$ cat config.mk
export PLATFORM = asap7
export DESIGN_NAME = display_mux
export DESIGN_NICKNAME = d
export VERILOG_FILES = /design/src/rtl/display_mux.sv
export SDC_FILE = /design/constraint.sdc
export NUM_CORES = 1
export LEC_CHECK = 0
export BUFFER_PORTS_ARGS = -buffer_cell BUFx2_ASAP7_75t_R
export CAP_MARGIN = 20
export CORE_AREA = 1 1 12.7 12.9
export CORNER = BC
export DETAILED_ROUTE_END_ITERATION = 10
export DIE_AREA = 0 0 13.7 13.9
export PLACE_DENSITY = 0.8
export SYNTH_ARGS = -nofsm -noshare
export SYNTH_HDL_FRONTEND = slang
export SYNTH_SLANG_ARGS = --single-unit
$ cat constraint.sdc
# times in ps, capacitances in fF
create_clock -name Clk -period 330 [get_ports Clk]
set_clock_uncertainty 5 [all_clocks]
set_input_delay 33 -clock Clk [delete_from_list [all_inputs] [get_ports Clk]]
set_output_delay 33 -clock Clk [all_outputs]
set_load 5 [all_outputs]
$ cat src/rtl/display_mux.sv
// Scanned driver for an N-digit common-anode, active-low 7-segment bank.
// Latches a hex word on Cargar and shows one digit per DIV-cycle slot.
module display_mux #(
    parameter int N_DIG      = 8,
    parameter int DIV        = 100000,
    parameter bit ZERO_BLANK = 1'b0
) (
    input  logic               Clk,
    input  logic               Rst_n,
    input  logic               Cargar,
    input  logic [4*N_DIG-1:0] Dato,
    input  logic [N_DIG-1:0]   Punto,
    input  logic [N_DIG-1:0]   Habilita,
    output logic [7:0]         Salida,
    output logic [N_DIG-1:0]   AN,
    output logic [3:0]         Led
);

    localparam int PW = (DIV > 1) ? $clog2(DIV) : 1;
    localparam int IW = $clog2(N_DIG);

    logic [PW-1:0]      pcnt_q, pcnt_d;
    logic [IW-1:0]      idx_q, idx_d;
    logic [4*N_DIG-1:0] sdat_q, sdat_d;
    logic [N_DIG-1:0]   sdp_q, sdp_d;
    logic [N_DIG-1:0]   sen_q, sen_d;
    logic [7:0]         salida_q, salida_d;
    logic [N_DIG-1:0]   an_q, an_d;
    logic               tick;
    logic               acc;
    logic [N_DIG-1:0]   lead_blank;
    logic [3:0]         nib;
    logic [7:0]         code;

    function automatic logic [7:0] seg_code(input logic [3:0] v);
        case (v)
            4'h0: seg_code = 8'h03;
            4'h1: seg_code = 8'h9F;
            4'h2: seg_code = 8'h25;
            4'h3: seg_code = 8'h0D;
            4'h4: seg_code = 8'h99;
            4'h5: seg_code = 8'h49;
            4'h6: seg_code = 8'h41;
            4'h7: seg_code = 8'h1F;
            4'h8: seg_code = 8'h01;
            4'h9: seg_code = 8'h19;
            4'hA: seg_code = 8'h11;
            4'hB: seg_code = 8'hC1;
            4'hC: seg_code = 8'h63;
            4'hD: seg_code = 8'h85;
            4'hE: seg_code = 8'h61;
            default: seg_code = 8'h71;
        endcase
    endfunction

    always_comb begin
        tick   = (pcnt_q == PW'(DIV - 1));
        pcnt_d = tick ? '0 : pcnt_q + PW'(1);
        idx_d  = idx_q;
        if (tick) begin
            idx_d = (idx_q == IW'(N_DIG - 1)) ? '0 : idx_q + IW'(1);
        end

        // Walk from the top digit down: a digit is a leading zero until some
        // enabled digit at or above it carries a nonzero nibble or a lit dp.
        acc = 1'b0;
        lead_blank = '0;
        for (int k = N_DIG - 1; k >= 0; k--) begin
            acc = acc | (sen_q[k] & ((sdat_q[4*k +: 4] != 4'h0) | sdp_q[k]));
            lead_blank[k] = ~acc;
        end

        // The output register samples the old shadow contents for the new slot.
        nib  = sdat_q[{idx_d, 2'b00} +: 4];
        code = seg_code(nib);
        if (sdp_q[idx_d]) begin
            code[0] = 1'b0;
        end
        if (!sen_q[idx_d] || (ZERO_BLANK && (idx_d != '0) && lead_blank[idx_d])) begin
            code = 8'hFF;
        end

        salida_d = tick ? code : salida_q;
        an_d     = tick ? ~(N_DIG'(1) << idx_d) : an_q;

        sdat_d = Cargar ? Dato     : sdat_q;
        sdp_d  = Cargar ? Punto    : sdp_q;
        sen_d  = Cargar ? Habilita : sen_q;
    end

    always_ff @(posedge Clk or negedge Rst_n) begin
        if (!Rst_n) begin
            pcnt_q   <= '0;
            idx_q    <= '0;
            sdat_q   <= '0;
            sdp_q    <= '0;
            sen_q    <= '0;
            salida_q <= 8'hFF;
            an_q     <= '1;
        end else begin
            pcnt_q   <= pcnt_d;
            idx_q    <= idx_d;
            sdat_q   <= sdat_d;
            sdp_q    <= sdp_d;
            sen_q    <= sen_d;
            salida_q <= salida_d;
            an_q     <= an_d;
        end
    end

    assign Salida = salida_q;
    assign AN     = an_q;
    assign Led    = sdat_q[3:0];

endmodule

Yosys cells after proc, flatten, opt, wreduce, memory -nomap -nowiden
Memory sizes are Yosys's and may differ from the RTL's.
Cells that the tools add are included.
Cells by class
  $add $sub $neg: 2
  $lt $le $gt $ge: 1
  equality and inequality tests: 2
  shift-type cells: 2
  mux-type cells: 9
  bitwise operators: 1
Operator list (count)
  32-bit by 6-bit indexed part select with 4-bit output: 1
  17-bit by 1-bit adder with 17-bit output, second input constant: 1
  17-bit equality test, second input constant: 1
  17-bit two-way mux: 1
  8-bit two-way mux: 1
  8-bit NOT: 1
  1-bit by 3-bit << shifter with 8-bit output, first input constant: 1
  1-bit binary-select mux with 3-bit select: 2
  3-bit two-way mux: 2
  3-bit by 4-bit < comparator with 1-bit output, second input constant: 1
  3-bit by 1-bit adder with 3-bit output, second input constant: 1
  3-bit equality test, second input constant: 1
  1-bit two-way mux: 3
Word-level totals
  bits in registers: 84
  bits in read-only memories: 112
  input bits: 51
  output and inout bits: 20
  logic and storage cells: 25
  memories kept: 1
Memory list
  (no name shown): words 16, bits a word 7, rd ports 1, clocked after memory_dff 0, wr ports 0, line 36  | case (v)

Longest topological paths before layout
Gate-level depths: netlist (run 1).
  depth in word-level cells: 7
  gate-level depth with buffers: 13
  mapped depth without buffers: 10

Worst setup path after synthesis (run 1)
Ideal clock, no wire load.
  path type: reg2reg
  start: register pcnt_q[10]
  end: register salida_q[6] (netlist: Salida[6])
  setup time: 14.7 ps
  data arrival time: 318.3 ps
  required time: 310.3 ps
  path slack: -8.0 ps
  stages on the path, launching flop included: 12
  path buffers: 2
  period minus slack after synthesis: 338.0 ps
  cells stage by stage: DFFASRHQNx1 > OR4x1 > OR5x1 > BUFx3 > OR3x2 > BUFx3 > AO32x1 > OR4x1 > AOI211x1 > AND4x2 > AO221x1 > OA22x2
Between the ends
  longest elaborated chain between the ends: 5
  elaborated cells on any way between the ends: 7
  classes of those cells: eq/ne (1); shift (1); mux (4); memory (1)
Ends and longest elaborated chain
  start, declared: line 22  | logic [PW-1:0] pcnt_q, pcnt_d;
  start signal, assigned: line 101  | pcnt_q <= pcnt_d;
  17-bit equality test (*): line 57  | tick = (pcnt_q == PW'(DIV - 1));
  3-bit two-way mux: line 60  | if (tick) begin
  32-bit by 6-bit indexed part select with 4-bit output / 1-bit binary-select mux with 3-bit select (equally long branches): line 74, 79
  memory 16 x 7 bit / 1-bit two-way mux (equally long branches)
  8-bit two-way mux: line 79  | if (!sen_q[idx_d] || (ZERO_BLANK && (idx_d != '0) && lead_blank[idx_d])) begin
  end signal, assigned: line 106  | salida_q <= salida_d;
  end, declared: line 27  | logic [7:0] salida_q, salida_d;
Every way passes the cells marked *; elsewhere a longest branch is shown, timed or not. The select of a mux whose other input is x is not followed.
A chain may end at the register's enable or synchronous reset.

Final worst setup path (run 1)
  start: register pcnt_q[10]
  end: register salida_q[4] (netlist: Salida[4])
Same word-level chain as after synthesis.

==> results of run 1 <==
==> Yosys cell counts (2+ instances only) <==
master	instances	area share, %
OA22x2_ASAP7_75t_R	5	1.0
OR4x1_ASAP7_75t_R	15	2.2
XNOR2x2_ASAP7_75t_R	7	1.6
OA211x2_ASAP7_75t_R	5	0.83
OR3x2_ASAP7_75t_R	3	0.44
AND4x1_ASAP7_75t_R	7	1.0
OR2x2_ASAP7_75t_R	9	1.1
XOR2x2_ASAP7_75t_R	5	1.1
AOI21x1_ASAP7_75t_R	3	0.50
BUFx2_ASAP7_75t_R	23	2.4
AOI211x1_ASAP7_75t_R	2	0.50
INVx1_ASAP7_75t_R	31	1.9
NAND2x1_ASAP7_75t_R	13	1.6
AND2x2_ASAP7_75t_R	40	5.0
OR3x1_ASAP7_75t_R	9	1.1
AO21x1_ASAP7_75t_R	60	7.5
OA33x2_ASAP7_75t_R	2	0.42
OR5x1_ASAP7_75t_R	6	1.0
BUFx6f_ASAP7_75t_R	7	1.5
AND3x1_ASAP7_75t_R	20	2.5
OA31x2_ASAP7_75t_R	3	0.93
AO32x1_ASAP7_75t_R	9	1.5
AO221x1_ASAP7_75t_R	6	1.2
AND5x1_ASAP7_75t_R	3	0.50
BUFx3_ASAP7_75t_R	3	0.37
NOR2x1_ASAP7_75t_R	54	6.7
OR2x4_ASAP7_75t_R	2	0.33
AO22x1_ASAP7_75t_R	4	0.75
DFFASRHQNx1_ASAP7_75t_R	84	45
OAI21x1_ASAP7_75t_R	4	0.66
AO211x2_ASAP7_75t_R	3	1.0
OA21x2_ASAP7_75t_R	19	2.8
==> where the power goes <==
part	internal, uW	leakage, uW	total (uW)	switching, uW
clock	83.2	0.00103	216	133
combinational	75.5	0.0382	145	69.2
sequential	287	0.00927	306	18.2
total	446	0.0485	667	220
==> routing by layer <==
layer  global-route usage, %  share of wire [%]
M7                         0                  0
M5                      3.63                3.7
M6                         0                  0
M3                      20.1                 50
M2                      22.3                 34
M4                      3.53                 13
==> final timing paths <==
check                                  to  slack [ps]  depth (start not counted)
worst max-delay path            Salida[4]           4                         10
worst min-delay path            sdat_q[0]           3                          3
worst max register to register  Salida[4]           4                         10
worst min register to register      AN[1]          36                          1
max in group asynchronous        idx_q[2]         225                          2
min in group asynchronous        sen_q[5]           3                          1
==> per-stage QoR <==
stage,TNS (ps),std cells,hold WS (ps),util [%],power (uW)
CTS,0,807,0.00496,65.4,657
global placement,0,721,35.0,60.6,427
finish,0,833,2.85,67.2,667
floorplan,0,563,2.21,-,399
detailed placement,0,721,35.5,60.6,429
global route,-0.524,833,-0.0174,67.2,685
==> cells by family after synthesis <==
| family | Yosys count | share of synthesized area [%] |
|---|---|---|
| other cells | 1 | 0.0623 |
| flops | 84 | 45.3 |
| buf+inv | 67 | 6.50 |
| xor+xnor | 12 | 2.74 |
| simple gates | 185 | 24.3 |
| compound gates | 131 | 21.0 |
==> state kept, by name, indices dropped and copies added (netlist names) <==
register and cells:
pcnt_q 17, Salida 8, AN 8, sen_q 8
idx_q 3, sdat_q 32, sdp_q 8
==> critical path: stages (launching register included) <==
cell and delay [ps]:
DFFASRHQNx1_ASAP7_75t_R 47, OR4x1_ASAP7_75t_R 29, OR5x1_ASAP7_75t_R 40, OR3x2_ASAP7_75t_R 39, BUFx3_ASAP7_75t_R 20, AND3x1_ASAP7_75t_R 13, AO211x2_ASAP7_75t_R 16, OA211x2_ASAP7_75t_R 26
OR4x1_ASAP7_75t_R 38, AO32x1_ASAP7_75t_R 28, AO21x2_ASAP7_75t_R 18
==> layout make-up <==
class | count | area, um2
tie | 84 | 3.67
inverter | 33 | 1.49
sequential | 84 | 31.8
multi-input combinational | 330 | 34.5
fill | 618 | 44.4
clock buffer | 12 | 1.14
timing repair buffer | 200 | 15.5
clock inverter | 4 | 0.306
tap | 86 | 2.51
==> what timing repair did <==
item	4_1_cts	5_1_grt
endpoints found under the setup margin	0	7
hold endpoints to repair	48	20
resized for setup	0	4
hold buffers	70	20
setup buffers	0	4
==> results.txt, run 1 <==
----------------------------------------------------
[CTS]
  CTS sink cnt ... 84
  Clock buffer count from CTS ... 9
  Cell chosen for the clock root ... BUFx4_ASAP7_75t_R
  TritonCTS clock tree ... done
  Clock slew at reported path FFs ... 19 ps
  Clock H-tree levels ... 3
  Clock latency of the later-clocked register in the worst-skew pair ... 49 ps
  Number of buffers on the longest clock path ... 2

[Min path]
  Worst hold-check path type ... in2reg
  HP Start ... Dato[0]

[Place]
  Count of input and output buffers ... 70
  Placed instance area ... 82.0 um2
  Post-Place Worst Slack ... 4.70 ps
  GP Congestion ... 0.622
  Dpl hpwl ... 1080 um

[Power]
  Leakage power ... 0.0485 uW
  Total power density per cell area ... 7330 nW/um2
  Largest voltage drop on the vdd net ... 3360 uV

[Route]
  Drt first-iter violations ... 162
  Post-DR wirelength/cell ... 1.92 um
  Total length of routed wires ... 1600 um
  Count of unresolved DRC violations after routing ... 0
  Number of iterations in the first detailed-routing pass ... 4
  Total routed wire length on the M2 layer ... 538 um
  Antenna viol nets, final ... 0
  Routed M4 length ... 202 um
  WL M3 ... 799 um
  Detailed-route via count ... 5,717
  Routed vias/inst ... 6.86

[Worst setup path]
  Critical register-to-register path startpoint ... pcnt_q[10]
  Worst EP arrival ... 367 ps
  CP Capture Type ... register
  Timing startpoint of the critical path ... pcnt_q[10]
  Class of the most critical setup path ... reg2reg
  Required time of the critical path ... 371 ps
  Startpoint type of the worst setup path ... register
  Largest fanout on the critical path ... 6

[Synth]
  Post-synthesis instance total ... 480
  Post-synth top flop ... DFFASRHQNx1_ASAP7_75t_R
  Flop and latch count out of synthesis ... 84
  Count of warnings emitted by yosys ... 1
  Avg Cell Area, Syn ... 0.146 um2
  Seq/Total Area, Yosys ... 45.3%
  Netlist area before placement ... 70.3 um2
  Async set-reset flop share out of synthesis ... 100%
  Distinct cell type count after synthesis ... 46

[Floorplan]
  Horiz. Die Dim ... 13.7 um
  Die Footprint ... 190 um2
  Initial core utilization ... 51.9%
  Standard cell core area ... 135 um2
  I/O pin total ... 71
  Std cell rows ... 43
  Die height ... 13.9 um

[Finish]
  Highest-count cells in the layout ignoring fill and taps ... BUFx2_ASAP7_75t_R (163), DFFASRHQNx1_ASAP7_75t_R (84), TIEHIx1_ASAP7_75t_R (84)
  Most common cell after layout, fill and taps aside ... BUFx2_ASAP7_75t_R
  Count of inserted antenna diode cells ... 0
  Total Nets Final ... 793
  Area added between synthesis and finish ... 29.5%
  Area of all placed cells without fillers ... 91.0 um2
  Layout cell share with drive strength beyond 1 ... 44.4%

[STA]
  Worst max-slew margin expressed relative to the limit ... 52.6%
  Worst Max-Slew Pin Slew ... 152 ps
  Final worst path period share ... 98.9%
  Crit path time final ... 326 ps
  Final worst slack ... 3.70 ps
  Final max-slew violation count ... 0
  Final setup violating endpoints ... 0
  Number of hold violations in the final report ... 0
  Setup repair after global routing missed its margin ... yes
  FMAX ... 3060 MHz

[GRT]
  Via count of the first global-routing pass ... 5,149
  Maximum number of pins on one net before global-route repair ... 54
  First-pass GRT wire length ... 2480 um
  Global route overflow ... 0
  Total routing usage reported by global routing ... 10.1%

[Job]
  Number of max-cap violations ... 0

[Run status]
  Outcome ... completed

----------------------------------------------------
Power figures use the tool's default switching activity.
==> run 2: changes to the inputs <==
CTS_BUF_LIST = BUFx16f_ASAP7_75t_R   (was unset)
==> results.txt, run 2 (synthesis gave the netlist of run 1 again) <==
----------------------------------------------------
[Finish]
  Largest registers in the final layout ... sdat_q x32, pcnt_q x17
  Largest register by flop count ... sdat_q
  Area of all placed cells without fillers ... 87.8 um2 (-3.5%)
  Most common cell after layout, fill and taps aside ... BUFx2_ASAP7_75t_R
  Highest-count cells in the layout ignoring fill and taps ... BUFx2_ASAP7_75t_R (93), DFFASRHQNx1_ASAP7_75t_R (84), TIEHIx1_ASAP7_75t_R (84)
  Total Nets Final ... 726 (-8.4%)
  Area added between synthesis and finish ... 25.0%
  Count of inserted antenna diode cells ... 0 (unchanged)
  Max FFs per register ... 32 (unchanged)
  Layout cell share with drive strength beyond 1 ... 38.5% (-5.9 points)

[Run status]
  Outcome ... finished with violations
  Violations in the final reports ... hold timing

[STA]
  Number of hold violations in the final report ... 2 (+2)
  Final max-slew violation count ... 0 (unchanged)
  Worst Max-Slew Pin Slew ... 136 ps (-15.2 ps)
  Final worst slack ... 3.69 ps (-0.00963 ps)
  Worst max-slew margin expressed relative to the limit ... 57.4% (+4.7 points)
  Worst Hold Margin ... -0.554 ps (-3.40 ps)
  Final worst path period share ... 98.9% (about the same)
  FMAX ... 3060 MHz (about the same)
  Accumulated negative setup slack ... 0 ps (unchanged)
  Final setup violating endpoints ... 0 (unchanged)
  Setup repair after global routing missed its margin ... no
  Crit path time final ... 326 ps (+0.00963 ps)

[CTS]
  Clock buffer count from CTS ... 9 (unchanged)
  Cell chosen for the clock root ... BUFx16f_ASAP7_75t_R
  Clock H-tree levels ... 3 (unchanged)
  CTS sink cnt ... 84 (unchanged)
  Clock slew at reported path FFs ... 9 ps (-10 ps)
  Clock latency of the later-clocked register in the worst-skew pair ... 42 ps (-8 ps)
  Number of buffers on the longest clock path ... 2 (unchanged)
  TritonCTS clock tree ... done

[Floorplan]
  Die Footprint ... 190 um2 (unchanged)
  I/O pin total ... 71 (unchanged)
  Std cell rows ... 43 (unchanged)
  Standard cell core area ... 135 um2 (unchanged)
  Horiz. Die Dim ... 13.7 um (unchanged)
  Die height ... 13.9 um (unchanged)
  Initial core utilization ... 51.9% (unchanged)

[Route]
  WL M3 ... 721 um (-9.8%)
  Detailed-route via count ... 5,381 (-5.9%)
  Number of iterations in the first detailed-routing pass ... 4 (unchanged)
  Drt first-iter violations ... 190 (+17%)
  Post-DR wirelength/cell ... 1.93 um (+0.66%)
  Count of unresolved DRC violations after routing ... 0 (unchanged)
  Antenna viol nets, final ... 0 (unchanged)
  Total length of routed wires ... 1480 um (-7.4%)
  Routed vias/inst ... 7.02 (+2.4%)
  Routed M4 length ... 185 um (-8.4%)
  Total routed wire length on the M2 layer ... 520 um (-3.3%)

[Worst setup path]
  Largest fanout on the critical path ... 13 (+7)
  Startpoint type of the worst setup path ... register
  Most common cell type on the critical path ... BUFx3_ASAP7_75t_R
  Maximum cell stage delay along the critical path ... 42 ps (-5 ps)
  Required time of the critical path ... 347 ps (-24 ps)
  Cell breakdown of the critical path ... BUFx3 -> OR4x1 -> NOR2x2 -> AO31x2 -> BUFx3 -> AND3x1 -> OA211x2 -> AOI211x1 -> BUFx6f -> NOR2x1 -> AO221x1 -> OA21x2
  CP Capture Type ... register
  Worst EP arrival ... 343 ps (-24 ps)
  Buffers and inverters on the worst path ... 3 (+2)
  CP top delay family ... compound AO/OA/AOI/OAI gates
  Class of the most critical setup path ... reg2reg
  Critical path's slowest cell ... DFFASRHQNx1_ASAP7_75t_R

[GRT]
  Total routing usage reported by global routing ... 9.40% (-0.67 points)
  Via count of the first global-routing pass ... 4,845 (-5.9%)
  Global route overflow ... 0 (unchanged)
  Maximum number of pins on one net before global-route repair ... 54 (unchanged)
  First-pass GRT wire length ... 2320 um (-6.5%)

[Power]
  Total power density per cell area ... 9680 nW/um2 (+32%)
  Leakage power ... 0.0477 uW (-1.7%)
  Largest voltage drop on the vdd net ... 4600 uV (+37%)

[Place]
  Placed instance area ... 82.0 um2 (unchanged)
  Post-Place Worst Slack ... 4.70 ps (unchanged)
  GP Congestion ... 0.622 (unchanged)
  Dpl hpwl ... 1080 um (unchanged)
  Count of input and output buffers ... 70 (unchanged)

[Job]
  Number of max-cap violations ... 0 (unchanged)

[Min path]
  Worst hold-check path type ... in2reg

----------------------------------------------------
==> run 2: changes by cell type in the layout (fill, tap and decap cells not counted), sizes merged <==
cell / previous run / this run
BUF: 212 / 142
INV: 37 / 40
==> run 2: worst paths after layout <==
path / start / end / slack, ps / depth (start not counted)
worst max-delay path: pcnt_q[1] / Salida[5] / 4 / 12
min in group asynchronous: Rst_n / sen_q[5] / 16 / 1
max in group asynchronous: Rst_n / sdat_q[30] / 213 / 2
worst max register to register: pcnt_q[1] / Salida[5] / 4 / 12
worst min-delay path: Dato[26] / sdat_q[26] / -0.6 / 2
worst min register to register: AN[1] / AN[1] / 36 / 1
==> run 2: stage by stage <==
step,std cells,util [%],total power (uW)
floorplan,563,-,399
global placement,721,60.6,427
detailed placement,721,60.6,429
CTS,747,63.5,846
global route,766,64.9,870
finish,766,64.9,850
==> run 2: final cells by class <==
cell class | instances | area [um2]
repair buffers | 133 | 10.6
clock buffers | 9 | 2.89
multi-input cells | 330 | 34.4
fillers | 672 | 47.6
tie cells | 84 | 3.67
well taps | 86 | 2.51
inverters | 33 | 1.49
flip-flops and latches | 84 | 31.8
clock inverters | 7 | 0.437
==> run 2: power by group <==
part           internal, uW  leakage [uW]  switching [uW]
sequential              291       0.00927            18.0
combinational          61.3        0.0353            63.3
clock                   255       0.00320             162
total                   607        0.0477             243
==> run 2: repair_timing <==
item	CTS	global route
setup buffers	0	4
endpoints found under the hold margin	10	13
resized for setup	0	3
endpoints found under the setup margin	0	6
hold buffers	10	13
==> run 2: layer usage <==
layer  global-route usage, %  vias up  share of wire (%)
M1                         -     1992                  -
M4                      2.36       51                 12
M2                      21.8     2898                 35
M7                         0        -                  0
M5                      3.76        0                3.6
M3                      18.4      440                 49
M6                         0        0                  0
==> run 3: changes to the inputs <==
CELL_PAD_IN_SITES_DETAIL_PLACEMENT = 2   (was unset)
CELL_PAD_IN_SITES_GLOBAL_PLACEMENT = 2   (was unset)
CORE_AREA = 1 1 15.1 15.3   (was 1 1 12.7 12.9)
DIE_AREA = 0 0 16.1 16.3   (was 0 0 13.7 13.9)
PLACE_DENSITY = 0.81   (was 0.8)
==> results.txt, run 3 (synthesis gave the netlist of run 1 again) <==
----------------------------------------------------
[Worst setup path]
  Maximum cell stage delay along the critical path ... 47 ps (+5 ps)
  CP Capture Type ... register
  Length in cells of the worst reg-to-reg path ... 10 (-2)
  Class of the most critical setup path ... reg2reg
  Worst EP arrival ... 345 ps (+2 ps)
  Timing startpoint of the critical path ... pcnt_q[16]
  CP top delay family ... compound AO/OA/AOI/OAI gates
  Cell breakdown of the critical path ... OR4x1 -> OR5x2 -> BUFx3 -> OA31x2 -> AO22x2 -> AO32x1 -> AO221x2 -> NOR2x1 -> AO221x1 -> OA21x2
  Worst reg2reg endpoint ... Salida[5]
  Required time of the critical path ... 347 ps (about the same)
  Startpoint type of the worst setup path ... register
  Buffers and inverters on the worst path ... 1 (-2)
  Critical path's slowest cell ... OR5x2_ASAP7_75t_R
  Minimum setup slack among reg-to-reg paths ... 2 ps (-2 ps)
  Largest fanout on the critical path ... 7 (-6)
  Critical register-to-register path startpoint ... pcnt_q[16]

[Run status]
  Outcome ... completed

[CTS]
  Clock H-tree levels ... 3 (unchanged)
  Number of buffers on the longest clock path ... 2 (unchanged)
  Cell chosen for the clock root ... BUFx16f_ASAP7_75t_R
  Clock latency of the later-clocked register in the worst-skew pair ... 38 ps (-3 ps)
  TritonCTS clock tree ... done
  CTS sink cnt ... 84 (unchanged)
  Clock slew at reported path FFs ... 10 ps (about the same)
  Clock buffer count from CTS ... 9 (unchanged)

[Finish]
  Count of inserted antenna diode cells ... 0 (unchanged)
  Total Nets Final ... 749 (+3.2%)
  Area added between synthesis and finish ... 28.3%
  Most common cell after layout, fill and taps aside ... BUFx2_ASAP7_75t_R
  Largest register by flop count ... sdat_q
  Max FFs per register ... 32 (unchanged)
  Layout cell share with drive strength beyond 1 ... 40.9% (+2.4 points)
  Fill cell count ... 1,260 (+88%)
  Largest registers in the final layout ... sdat_q x32, pcnt_q x17
  Highest-count cells in the layout ignoring fill and taps ... BUFx2_ASAP7_75t_R (104), DFFASRHQNx1_ASAP7_75t_R (84), TIEHIx1_ASAP7_75t_R (84)

[Place]
  Post-Place Worst Slack ... -1.05 ps (-5.75 ps)
  Count of input and output buffers ... 70 (unchanged)
  Dpl hpwl ... 1320 um (+23%)
  GP Congestion ... 0.568 (-8.6%)

[GRT]
  Via count of the first global-routing pass ... 5,431 (+12%)
  Maximum number of pins on one net before global-route repair ... 56 (+3.7%)
  Global route overflow ... 0 (unchanged)
  First-pass GRT wire length ... 2860 um (+23%)
  Total routing usage reported by global routing ... 8.55% (-0.86 points)

[Route]
  Total length of routed wires ... 1840 um (+24%)
  WL M3 ... 925 um (+28%)
  Total routed wire length on the M2 layer ... 732 um (+41%)
  Post-DR wirelength/cell ... 2.28 um (+18%)
  Drt first-iter violations ... 161 (-15%)
  Routed M4 length ... 128 um (-31%)
  Routed vias/inst ... 6.77 (-3.6%)
  Top sig layer ... M5
  Number of iterations in the first detailed-routing pass ... 4 (unchanged)
  Antenna viol nets, final ... 0 (unchanged)
  Count of unresolved DRC violations after routing ... 0 (unchanged)
  Detailed-route via count ... 5,458 (+1.4%)

[STA]
  Crit path time final ... 328 ps (+1.80 ps)
  FMAX ... 3050 MHz (-0.55%)
  Setup repair after global routing missed its margin ... yes
  Worst Max-Slew Pin Slew ... 136 ps (-0.0960 ps)
  Worst max-slew margin expressed relative to the limit ... 57.4% (about the same)
  Number of hold violations in the final report ... 0 (-2)
  Final setup violating endpoints ... 0 (unchanged)
  Final max-slew violation count ... 0 (unchanged)
  Final worst path period share ... 99.4% (+0.54 points)
  Accumulated negative setup slack ... 0 ps (unchanged)
  Final worst slack ... 1.90 ps (-1.80 ps)

[Power]
  Largest voltage drop on the vdd net ... 3630 uV (-21%)
  Leakage power ... 0.0492 uW (+3.1%)
  Total power density per cell area ... 9580 nW/um2 (-1.0%)

[Floorplan]
  Die Footprint ... 262 um2 (+38%)
  Std cell rows ... 52 (+21%)
  Initial core utilization ... 35.6% (-16 points)
  I/O pin total ... 71 (unchanged)
  Standard cell core area ... 197 um2 (+46%)
  Die height ... 16.3 um (+17%)
  Horiz. Die Dim ... 16.1 um (+18%)

[Min path]
  Cell depth of the worst hold path ... 2 (unchanged)
  HP Start ... Punto[5]
  Sink of the worst hold path ... sdp_q[5]
  Worst hold-check path type ... in2reg

[Job]
  Number of max-cap violations ... 0 (unchanged)

----------------------------------------------------
run 3: report_power, final:
part | switching, uW | internal, uW
Clock | 164 | 256
Combinational | 67.2 | 67.0
Sequential | 19.1 | 290
Total | 251 | 613
run 3: how the worst max path moves through the flow:
stage | endpoint | cells past startpoint
finish | Salida[5] | 10
global route | Salida[6] | 10
CTS | Salida[1] | 12
detailed placement | Salida[7] | 11
global placement | Salida[7] | 11
floorplan | Salida[7] | 12
run 3: cell type report:
| cell class | count | area (um2) | share of cell area (%) |
|---|---|---|---|
| inverter | 33 | 1.49 | 1.65 |
| tie | 84 | 3.67 | 4.07 |
| tap | 104 | 3.03 | 3.36 |
| clock buffer | 9 | 2.89 | 3.20 |
| multi-input combinational | 330 | 34.4 | 38.2 |
| clock inverter | 6 | 0.423 | 0.469 |
| timing repair buffer | 156 | 12.4 | 13.8 |
| sequential | 84 | 31.8 | 35.3 |
run 3: what timing repair did:
action	CTS	global route
pin swaps	2	9
resized for setup	1	4
hold endpoints to repair	34	0
cloned	1	1
hold buffers	34	0
setup buffers	2	7
setup endpoints to repair	6	7
run 3: per-stage QoR:
stage | instance area (um2) | power [uW] | instances | util (%) | hold slack [ps]
final | 90.2 | 864 | 806 | 45.7 | 2.34
after floorplan | 74.1 | 399 | 563 | - | 2.21
after global placement | 83.1 | 430 | 746 | 42.1 | 35.0
after CTS | 89.2 | 861 | 798 | 45.3 | 0.147
after detailed placement | 83.1 | 432 | 746 | 42.1 | 36.2
after global routing | 90.2 | 886 | 806 | 45.7 | 0.263
run 3: worst register-to-register path, stage delays in order, from the launching register on:
cell and delay (ps):
DFFASRHQNx1_ASAP7_75t_R 42, OR4x1_ASAP7_75t_R 28, OR5x2_ASAP7_75t_R 47, BUFx3_ASAP7_75t_R 21, OA31x2_ASAP7_75t_R 22, AO22x2_ASAP7_75t_R 22, AO32x1_ASAP7_75t_R 27, AO221x2_ASAP7_75t_R 40
NOR2x1_ASAP7_75t_R 20, AO221x1_ASAP7_75t_R 23, OA21x2_ASAP7_75t_R 16
run 3: layer usage:
layer  GRT usage, %  vias up
M7                0        -
M6                0        0
M5             2.33        0
M4             2.19       44
M3             17.6      284
M2             19.5     3093
M1                -     2037
